### config.mk
export PLATFORM = asap7
export DESIGN_NAME = victim_ctrl
export DESIGN_NICKNAME = d
export VERILOG_FILES = /design/src/rtl/victim_ctrl.sv
export SDC_FILE = /design/constraint.sdc
export NUM_CORES = 2
export LEC_CHECK = 0
export ABC_CLOCK_PERIOD_IN_PS = 2280
export BUFFER_PORTS_ARGS = -buffer_cell BUFx2_ASAP7_75t_R
export CORE_MARGIN = 1
export CORE_UTILIZATION = 60
export CORNER = BC
export DETAILED_ROUTE_END_ITERATION = 8
export PLACE_DENSITY = 0.87
export SLEW_MARGIN = 15
export SYNTH_ARGS = -nofsm -noshare
export SYNTH_HDL_FRONTEND = slang
export SYNTH_SLANG_ARGS = --single-unit
export TNS_END_PERCENT = 1
### constraint.sdc
# times in ps, capacitances in fF
create_clock -name clk -period 2280 [get_ports clk]
set_input_delay 456 -clock clk [delete_from_list [all_inputs] [get_ports clk]]
set_output_delay 456 -clock clk [all_outputs]
set_load 2 [all_outputs]
### src/rtl/victim_ctrl.sv
// Victim buffer controller: 16 tag entries in front of an external line array and L2.
// Optional hit/miss counters are enabled with `define VICTIM_STATS_EN.
module victim_ctrl #(
  parameter int WIDTH = 128,
  parameter int TAGW  = 12
) (
  input  logic             clk,
  input  logic             reset,
  input  logic             l1_evict,
  input  logic [TAGW-1:0]  l1_evict_tag,
  input  logic [WIDTH-1:0] l1_evict_data,
  input  logic             l1_evict_dirty,
  input  logic             l1_req,
  input  logic [TAGW-1:0]  l1_req_tag,
  output logic             l1_ready,
  output logic             l1_resp,
  output logic [WIDTH-1:0] l1_rdata,
  output logic             va_write,
  output logic [3:0]       va_index,
  output logic [WIDTH-1:0] va_datain,
  input  logic [WIDTH-1:0] va_rline,
  output logic             mem_read,
  output logic             mem_write,
  output logic [15:0]      mem_addr,
  output logic [WIDTH-1:0] mem_wdata,
  input  logic [WIDTH-1:0] mem_rdata,
  input  logic             mem_resp,
  output logic [15:0]      hit_count,
  output logic [15:0]      miss_count
);

  localparam logic [2:0] S_IDLE   = 3'd0;
  localparam logic [2:0] S_LOOKUP = 3'd1;
  localparam logic [2:0] S_HIT    = 3'd2;
  localparam logic [2:0] S_WB     = 3'd3;
  localparam logic [2:0] S_ALLOC  = 3'd4;
  localparam logic [2:0] S_FETCH  = 3'd5;

  logic [2:0]            r_state;
  logic [15:0]           r_valid;
  logic [15:0]           r_dirty;
  logic [15:0][TAGW-1:0] r_tags;
  logic [3:0]            r_ptr;
  logic [TAGW-1:0]       r_tag;
  logic [TAGW-1:0]       r_old_tag;
  logic [WIDTH-1:0]      r_edata;
  logic                  r_edirty;
  logic [3:0]            r_va_index;
  logic [WIDTH-1:0]      r_rdata;

  logic       w_m_found, w_f_found, w_l_found;
  logic [3:0] w_m_idx, w_f_idx, w_l_idx;
  logic [3:0] w_slot;
  logic       w_use_ptr, w_need_wb, w_fetch_done;

  // Descending scans so the lowest matching index wins.
  always_comb begin
    w_m_found = 1'b0;
    w_m_idx   = 4'd0;
    w_f_found = 1'b0;
    w_f_idx   = 4'd0;
    w_l_found = 1'b0;
    w_l_idx   = 4'd0;
    for (int i = 15; i >= 0; i--) begin
      if (r_valid[i] && r_tags[i] == l1_evict_tag) begin
        w_m_found = 1'b1;
        w_m_idx   = 4'(i);
      end
      if (!r_valid[i]) begin
        w_f_found = 1'b1;
        w_f_idx   = 4'(i);
      end
      if (r_valid[i] && r_tags[i] == r_tag) begin
        w_l_found = 1'b1;
        w_l_idx   = 4'(i);
      end
    end
  end

  assign w_use_ptr = !w_m_found && !w_f_found;
  assign w_slot    = w_m_found ? w_m_idx : (w_f_found ? w_f_idx : r_ptr);
  assign w_need_wb = r_valid[w_slot] && r_dirty[w_slot] && (r_tags[w_slot] != l1_evict_tag);

  always_ff @(posedge clk or posedge reset) begin
    if (reset) begin
      r_state    <= S_IDLE;
      r_valid    <= '0;
      r_dirty    <= '0;
      r_tags     <= '0;
      r_ptr      <= 4'd0;
      r_tag      <= '0;
      r_old_tag  <= '0;
      r_edata    <= '0;
      r_edirty   <= 1'b0;
      r_va_index <= 4'd0;
      r_rdata    <= '0;
    end else begin
      case (r_state)
        S_IDLE: begin
          // Eviction has priority; a concurrent request waits for the next IDLE.
          if (l1_evict) begin
            r_tag      <= l1_evict_tag;
            r_edata    <= l1_evict_data;
            r_edirty   <= l1_evict_dirty;
            r_va_index <= w_slot;
            r_old_tag  <= r_tags[w_slot];
            if (w_use_ptr) r_ptr <= r_ptr + 4'd1;
            r_state    <= w_need_wb ? S_WB : S_ALLOC;
          end else if (l1_req) begin
            r_tag   <= l1_req_tag;
            r_state <= S_LOOKUP;
          end
        end
        S_LOOKUP: begin
          if (w_l_found) begin
            r_va_index <= w_l_idx;
            r_state    <= S_HIT;
          end else begin
            r_state <= S_FETCH;
          end
        end
        S_HIT: begin
          r_valid[r_va_index] <= 1'b0;
          r_rdata             <= va_rline;
          r_state             <= S_IDLE;
        end
        S_WB: begin
          if (mem_resp) r_state <= S_ALLOC;
        end
        S_ALLOC: begin
          r_valid[r_va_index] <= 1'b1;
          r_dirty[r_va_index] <= r_edirty;
          r_tags[r_va_index]  <= r_tag;
          r_state             <= S_IDLE;
        end
        S_FETCH: begin
          if (mem_resp) begin
            r_rdata <= mem_rdata;
            r_state <= S_IDLE;
          end
        end
        default: r_state <= S_IDLE;
      endcase
    end
  end

  assign w_fetch_done = (r_state == S_FETCH) && mem_resp;

  assign l1_ready  = (r_state == S_IDLE);
  assign l1_resp   = (r_state == S_HIT) || w_fetch_done;
  assign l1_rdata  = (r_state == S_HIT) ? va_rline :
                     (w_fetch_done ? mem_rdata : r_rdata);
  assign va_write  = (r_state == S_ALLOC);
  assign va_index  = r_va_index;
  assign va_datain = r_edata;
  assign mem_read  = (r_state == S_FETCH);
  assign mem_write = (r_state == S_WB);
  assign mem_addr  = (r_state == S_WB)    ? 16'({r_old_tag, 4'b0000}) :
                     (r_state == S_FETCH) ? 16'({r_tag, 4'b0000}) : 16'h0000;
  assign mem_wdata = mem_write ? va_rline : '0;

`ifdef VICTIM_STATS_EN
  logic [15:0] r_hit_cnt;
  logic [15:0] r_miss_cnt;

  always_ff @(posedge clk or posedge reset) begin
    if (reset) begin
      r_hit_cnt  <= 16'h0000;
      r_miss_cnt <= 16'h0000;
    end else begin
      if (r_state == S_HIT && r_hit_cnt != 16'hFFFF)
        r_hit_cnt <= r_hit_cnt + 16'h0001;
      if (r_state == S_LOOKUP && !w_l_found && r_miss_cnt != 16'hFFFF)
        r_miss_cnt <= r_miss_cnt + 16'h0001;
    end
  end

  assign hit_count  = r_hit_cnt;
  assign miss_count = r_miss_cnt;
`else
  assign hit_count  = 16'h0000;
  assign miss_count = 16'h0000;
`endif

endmodule

### asap7_excerpts/config.mk
# From asap7/config.mk (excerpt)
# The design's config.mk overrides what is set with ?=.
export DONT_USE_CELLS          = *x1p*_ASAP7* *xp*_ASAP7*
export DONT_USE_CELLS          += SDF* ICG*
export IO_PLACER_H             ?= M4
export IO_PLACER_V             ?= M5
export MIN_ROUTING_LAYER       ?= M2
export MIN_CLK_ROUTING_LAYER   ?= M4
export MAX_ROUTING_LAYER       ?= M7
### asap7_excerpts/tech.lef
# From asap7/lef/asap7_tech_1x_201209.lef (excerpt)
LAYER M1
  TYPE ROUTING ;
  DIRECTION VERTICAL ;
  PITCH 0.036 ;
  WIDTH 0.018 ;
END M1
LAYER M2
  TYPE ROUTING ;
  DIRECTION HORIZONTAL ;
  WIDTH 0.018 ;
  PITCH 0.045 0.036 ;
END M2
LAYER M3
  TYPE ROUTING ;
  DIRECTION VERTICAL ;
  PITCH 0.036 ;
  WIDTH 0.018 ;
END M3
LAYER M4
  TYPE ROUTING ;
  DIRECTION HORIZONTAL ;
  PITCH 0.048 ;
  WIDTH 0.024 ;
END M4
LAYER M5
  TYPE ROUTING ;
  DIRECTION VERTICAL ;
  PITCH 0.048 ;
  WIDTH 0.024 ;
END M5
LAYER M6
  TYPE ROUTING ;
  DIRECTION HORIZONTAL ;
  PITCH 0.064 ;
  WIDTH 0.032 ;
END M6
LAYER M7
  TYPE ROUTING ;
  DIRECTION VERTICAL ;
  PITCH 0.064 ;
  WIDTH 0.032 ;
  TYPE ROUTING ;
  DIRECTION VERTICAL ;
END M7
# From asap7/lef/asap7sc7p5t_28_R_1x_220121a.lef (excerpt)
SITE asap7sc7p5t
  CLASS CORE ;
  SIZE 0.054 BY 0.270 ;
END asap7sc7p5t
### asap7_excerpts/setRC.tcl
# From asap7/setRC.tcl (excerpt)
# Resistance in kohm and capacitance in fF, per um of wire. Final timing uses extracted values instead.
set_layer_rc -layer M2 -resistance 4.62311E-02 -capacitance 1.84542E-01
set_layer_rc -layer M3 -resistance 3.63251E-02 -capacitance 1.53955E-01
set_layer_rc -layer M4 -resistance 2.03083E-02 -capacitance 1.89434E-01
set_layer_rc -layer M5 -resistance 1.93005E-02 -capacitance 1.71593E-01
set_layer_rc -layer M6 -resistance 1.18619E-02 -capacitance 1.76146E-01
set_layer_rc -layer M7 -resistance 1.25311E-02 -capacitance 1.47030E-01
set_wire_rc -signal -resistance 3.23151E-02 -capacitance 1.73323E-01
set_wire_rc -clock -resistance 5.13971E-02 -capacitance 1.44549E-01
### asap7_excerpts/cells.lib
/* An excerpt, not the whole library; the values are those that the flow read. It holds, for a
   selection of cell families, the type with the most instances after synthesis. It also covers part
   of the worst setup path after layout. Some of that path's arcs have their delay table, with only
   the index points near the path's slews and loads. Of an arc's conditions, only those that set its
   delay on the path are kept. Further tables are examples, with their first few index points only.
   All files have the units and conditions of the first. Other cells, attributes and tables are
   omitted. */
/* asap7/lib/NLDM/asap7sc7p5t_AO_RVT_FF_nldm_211120.lib.gz */
library (asap7sc7p5t_AO_RVT_FF_nldm_211120) {
  delay_model : table_lookup;
  capacitive_load_unit (1,ff);
  leakage_power_unit : "1pW";
  time_unit : "1ps";
  voltage_unit : "1V";
  nom_temperature : 0;
  nom_voltage : 0.77;
  operating_conditions (PVT_0P77V_0C) {
    process : 1;
    temperature : 0;
    voltage : 0.77;
  }
  lu_table_template (delay_template_7x7_x1) {
    variable_1 : input_net_transition;
    variable_2 : total_output_net_capacitance;
  }
  cell (AO21x1_ASAP7_75t_R) {
    area : 0.08748;
    leakage_power () {
      value : 82.0151;
    }
    pin (Y) {
      direction : output;
      function : "(A1 * A2) + (B)";
      timing () {
        related_pin : "B";
        timing_sense : positive_unate;
        timing_type : combinational;
        when : "(!A1 * A2)";
        cell_fall (delay_template_7x7_x1) {
          index_1 ("40, 80");
          index_2 ("0.72, 1.44, 2.88");
          values ( \
            "21.4145, 23.7052, 27.5874", \
            "26.231, 28.6314, 32.6428" \
          );
        }
      }
    }
    pin (A1) {
      direction : input;
      capacitance : 0.620008;
    }
    pin (A2) {
      direction : input;
      capacitance : 0.634173;
    }
    pin (B) {
      direction : input;
      capacitance : 0.634463;
    }
  }
  cell (AO21x2_ASAP7_75t_R) {
    area : 0.10206;
    pin (Y) {
      direction : output;
      function : "(A1 * A2) + (B)";
      timing () {
        related_pin : "A1";
        timing_sense : positive_unate;
        timing_type : combinational;
        cell_rise (delay_template_7x7_x1) {
          index_1 ("5, 10");
          index_2 ("23.04, 46.08");
          values ( \
            "45.1479, 75.5771", \
            "46.0625, 76.4934" \
          );
        }
      }
    }
    pin (A1) {
      direction : input;
      capacitance : 0.619635;
    }
    pin (A2) {
      direction : input;
      capacitance : 0.635558;
    }
    pin (B) {
      direction : input;
      capacitance : 0.635811;
    }
  }
}
/* asap7/lib/NLDM/asap7sc7p5t_INVBUF_RVT_FF_nldm_220122.lib.gz */
library (asap7sc7p5t_INVBUF_RVT_FF_nldm_211120) {
  lu_table_template (delay_template_7x7_x1) {
    variable_1 : input_net_transition;
    variable_2 : total_output_net_capacitance;
  }
  cell (BUFx2_ASAP7_75t_R) {
    area : 0.0729;
    leakage_power () {
      value : 86.9786;
    }
    pin (Y) {
      direction : output;
      function : "A";
      timing () {
        related_pin : "A";
        timing_sense : positive_unate;
        timing_type : combinational;
        cell_rise (delay_template_7x7_x1) {
          index_1 ("5, 10");
          index_2 ("1.44, 2.88");
          values ( \
            "12.833, 15.1458", \
            "14.375, 16.6819" \
          );
        }
      }
    }
    pin (A) {
      direction : input;
      capacitance : 0.577042;
    }
  }
}
/* asap7/lib/NLDM/asap7sc7p5t_OA_RVT_FF_nldm_211120.lib.gz */
library (asap7sc7p5t_OA_RVT_FF_nldm_211120) {
  cell (OA21x2_ASAP7_75t_R) {
    area : 0.10206;
    leakage_power () {
      value : 118.393;
    }
    pin (Y) {
      direction : output;
      function : "(A1 * B) + (A2 * B)";
    }
    pin (A1) {
      direction : input;
      capacitance : 0.618357;
    }
    pin (A2) {
      direction : input;
      capacitance : 0.64849;
    }
    pin (B) {
      direction : input;
      capacitance : 0.636321;
    }
  }
}
/* asap7/lib/NLDM/asap7sc7p5t_SIMPLE_RVT_FF_nldm_211120.lib.gz */
library (asap7sc7p5t_SIMPLE_RVT_FF_nldm_250407) {
  lu_table_template (delay_template_7x7) {
    variable_1 : input_net_transition;
    variable_2 : total_output_net_capacitance;
  }
  cell (NOR2x1_ASAP7_75t_R) {
    area : 0.08748;
    pin (Y) {
      direction : output;
      function : "(!A * !B)";
      timing () {
        related_pin : "B";
        timing_sense : negative_unate;
        timing_type : combinational;
        cell_fall (delay_template_7x7) {
          index_1 ("160, 320");
          index_2 ("1.44, 2.88, 5.76");
          values ( \
            "24.149, 33.5791, 48.4299", \
            "31.4111, 43.8414, 63.4648" \
          );
        }
      }
    }
    pin (A) {
      direction : input;
      capacitance : 1.08944;
    }
    pin (B) {
      direction : input;
      capacitance : 1.10419;
    }
  }
}
/* asap7/lib/NLDM/asap7sc7p5t_SEQ_RVT_FF_nldm_220123.lib */
library (asap7sc7p5t_SEQ_RVT_FF_nldm_220123) {
  power_lut_template (passive_power_template_7x1) {
    variable_1 : input_transition_time;
  }
  cell (DFFASRHQNx1_ASAP7_75t_R) {
    area : 0.37908;
    leakage_power () {
      value : 190.671;
    }
    pin (QN) {
      direction : output;
      function : "IQN";
    }
    pin (CLK) {
      direction : input;
      capacitance : 0.503152;
      internal_power () {
        when : "(!D * !RESETN * !SETN * !QN)";
        rise_power (passive_power_template_7x1) {
          index_1 ("5, 10, 20");
          values ( \
            "0.3345, 0.32966, 0.324972" \
          );
        }
      }
    }
    pin (D) {
      direction : input;
      capacitance : 0.623429;
    }
    pin (RESETN) {
      direction : input;
      capacitance : 0.802909;
    }
    pin (SETN) {
      direction : input;
      capacitance : 1.16446;
    }
    ff (IQN,IQNN) {
      clear : "!SETN";
      clocked_on : "CLK";
      next_state : "!D";
      preset : "!RESETN";
    }
  }
}
# The excerpt's cells in the synthesized netlist
# synth_cell_usage
cell	n	total_area_um2
AO21x1	549	48.027
DFFASRHQNx1	516	195.605
OA21x2	332	33.884
BUFx2	301	21.943
NOR2x1	154	13.472
types not in the excerpt (42)	1844	190.911
total	3696	503.841

# Cell delays on the worst setup path of the routed design
# Loads are pin plus wire capacitance. Wire resistance can move a delay away from a plain table lookup.
# layout_path_start
path_kind	input to output
port_arrival_ps	456.0
# layout_path_arcs
cell	arc	edges	wire_delay_in_ps	input_transition_ps	fanout	load_fF	arc_delay_ps	out_arrival_ps
BUFx2	A->Y	rise->rise	0.1	0.3	2	1.67	11.7	467.8
AO21x2	A1->Y	rise->rise	0.2	8.3	48	43.21	65.1	533.1
BUFx3	A->Y	rise->rise	16.7	152.9	70	63.46	64.7	614.6
BUFx6f	A->Y	rise->rise	14.6	154.3	132	118.52	41.1	670.3
NOR2x1	B->Y	rise->fall	98.5	317.1	2	1.46	31.5	800.3
AO21x1	B->Y	fall->fall	0.1	47.0	1	0.72	22.2	822.6
BUFx2	A->Y	fall->fall	0.1	12.3	1	2.18	16.8	839.5
# layout_capture
arrival_time_ps	839.7
required_ps	1824.0
slack_ps	984.3

==> impl_metrics.yaml <==
floorplanning:
  rows: 107
  dieWidth_um: 31.0
  die_h_um: 31.0
  core_area_um2: 836
  start_util_pct: 60.3
  ioPinCount: 855
  dieArea_um2: 960
finish:
  n_antenna_cell: 0
  drive_gt1_share_pct: 41.3
  final_common_cell: "BUFx2"
  syn2layout_area_growth_pct: 15.6
  layout_common_cells: "BUFx2 (822), AO21x1 (548), DFFASRHQNx1 (516), TIEHIx1 (516), OA21x2 (332)"
  nets: 5191
setup_path:
  critPathKind: "input pin to output port"
  crit_slowest_cell: "AO21x2"
  critPathMaxFanout: 132
  worstSetupStartpointType: "input pin"
  cpMostUsedCell: "BUFx2"
  critPathCaptureType: "output port"
  worstPathArrival_ps: 840
  critPathMaxStageDelay_ps: 65
  cp_cell_sequence: "BUFx2 > AO21x2 > BUFx3 > BUFx6f > NOR2x1 > AO21x1 > BUFx2"
  cp.required_ps: 1824
logic_synthesis:
  ys_ff_latch: 516
  async_reset_ff_share_pct: 100
  synth_comb_area_leader: "compound AO/OA/AOI/OAI gates"
  synth-xor-area-share_pct: 8.54
  yosysTopAreaCell: "DFFASRHQNx1"
  synth_cells: 3696
  synthSimpleGateAreaFrac_pct: 20.4
  synth_area_leaders: "DFFASRHQNx1 (39%), AO21x1 (9.5%), OA21x2 (6.7%), AND2x2 (4.9%), XOR2x2 (4.9%)"
  synth_area_um2: 504
  synth.distinct_cells: 47
  synth_compound_area_share_pct: 24.6
  yosysWarnings: 1
  synth_top_area_share_pct: 38.8
  synth-seq-area-share_pct: 38.8
  synth_fa_ha_area_share_pct: 0
  ys.flop_type: "DFFASRHQNx1"
  syn_avg_cell_area_um2: 0.136
route:
  avgRoutedWirePerCell_um: 3.75
  vias: 44300
  drtAntennaViolNets: 0
  drtIter0Drc: 1390
  drtPass1Iterations: 5
  routed_via_density: 8.74
  routed_wl_um: 19000
  drcViolationCount: 0
clocking:
  clk_latency_ps: 85
  cts_setup_buffers: 0
  cts_tree: "done"
  clkSinkCount: 516
  cts-buffers-inserted: 27
  cts.clk_slew.worst_paths_ps: 20
  cts_max_path_buffers: 3
  cts_hold_buf: 0
  cts_max_level: 1
  cts-root-buf: "BUFx8"
  post_cts_resized: 0
power:
  clkPwrFrac_pct: 10.0
  comb_power_share_pct: 60.0
  p_leak_nw: 312
  p_switching_mw: 1.07
  p_per_area_mw_per_mm2: 4520
  power_frac_seq_pct: 30.1
  swShare_pct: 40.8
  ir_drop_v: 0.00150
  p_int_mw: 1.56
outcome:
  status: "complete, but fails checks"
  violations: "max-slew violations"
placement:
  portBuffers: 818
  dp_hpwl_um: 14500
  place.gp.congestion: 0.782
sta:
  hold_viol: 0
  rsz0062_at_grt: "no"
  worst_pin_slew_ps: 355
  fin_crit_sh_pct: 56.8
  fin_crit_ps: 1296
  relSlewSlack_pct: -11.0
  setup-tns-final_ps: 0
  slew_violations: 43
  fin_worst_hold_slack_ps: 39.1
  fmax_mhz: 772
  clock_skew_ps: 13.8
  setup_violations: 0
global_routing:
  grt_first_pass_wirelength_um: 25700
  overflow: 0
  grt_pass1_vias: 35800
  grt_max_degree: 139
  grtUsageTotal_pct: 22.7
worst_hold_path:
  hold_path.class: "register to register"
flow_run:
  drv_cap: 0
[cells in the mapped netlist (all sizes together) (11+ instances only)]
master and instances:
OA21 332, OAI21 23, OAI22 43, INV 234, BUF 345, AO222 16, XNOR2 112, AO221 45
OA211 33, AO22 36, OR2 140, AND3 172, DFFASRHQN 516, NOR2 154, OR4 81, AOI221 11
AO21 549, NAND2 212, AOI211 11, AOI21 67, AND2 287, OR3 70, XOR2 155, OR5 13
[state kept, by name (all words and copies together), names as in the netlist]
signal     flops
r_state        3
r_valid       16
r_tags       192
r_edirty       1
r_rdata      128
r_dirty       16
r_ptr          4
va_datain    128
r_old_tag     12
va_index       4
r_tag         12
[through the flow]
step / worst slack [ps] / total power [mW] / util [%] / area (um^2) / instances
floorplan: 830 / 2.04 / - / 528 / 4246
global placement: 1046 / 2.31 / 68.2 / 570 / 5015
detailed placement: 1043 / 2.32 / 68.2 / 570 / 5015
CTS: 1044 / 2.58 / 69.6 / 582 / 5064
global route: 1006 / 2.67 / 69.7 / 583 / 5065
finish: 984 / 2.63 / 69.7 / 583 / 5065
[power by group through the flow]
stage / Clock [mW] / Sequential (mW) / Combinational [mW]
final: 0.262 / 0.792 / 1.58
after global routing: 0.269 / 0.795 / 1.61
after CTS: 0.260 / 0.784 / 1.54
after detailed placement: 0 / 0.791 / 1.53
after global placement: 0 / 0.789 / 1.52
after floorplan: 0 / 0.760 / 1.28
[path summary, 6_finish.rpt]
kind / endpoint / cells after the start / start / slack, ps
max: l1_rdata[50] / 7 / mem_resp / 984
min: r_dirty[5] / 1 / r_dirty[5] / 39
max reg2reg: r_state[2] / 17 / r_tags[20] / 1612
min reg2reg: r_dirty[5] / 1 / r_dirty[5] / 39
max in group asynchronous: va_datain[91] / 4 / reset / 1643
min in group asynchronous: va_datain[19] / 2 / reset / 408
[worst max-delay path: cells and delay by family]
kind	cells	cell delay, ps
AOI/OAI and AO/OA	2	87
buffers and inverters	4	134
and+or+nand+nor	1	31
[cells by family after synthesis]
group / after synthesis
xor gates and xnor gates: 267
other: 2
DFF: 516
and+or+nand+nor: 1145
AOI/OAI and AO/OA: 1187
buffers and inverters: 579
[cell type report]
class | instances | area (um^2)
tie cells | 552 | 24.1
multi-input cells | 2599 | 270
clock inverters | 9 | 1.39
fillers | 4362 | 254
well taps | 268 | 7.81
flip-flops and latches | 516 | 196
repair buffers | 847 | 62.8
inverters | 234 | 10.3
clock buffers | 40 | 10.6
[routing by layer]
metal / GRT usage, % / vias to the layer above / routed length, um
M2: 46.8 / 22800 / 4770
M3: 39.7 / 6082 / 7900
M6: 1.04 / 12 / 160
M1: - / 14100 / -
M5: 8.07 / 111 / 1280
M7: 0 / - / 3
M4: 18.5 / 1216 / 4880
No activity file was read; power rests on OpenSTA's default activity.
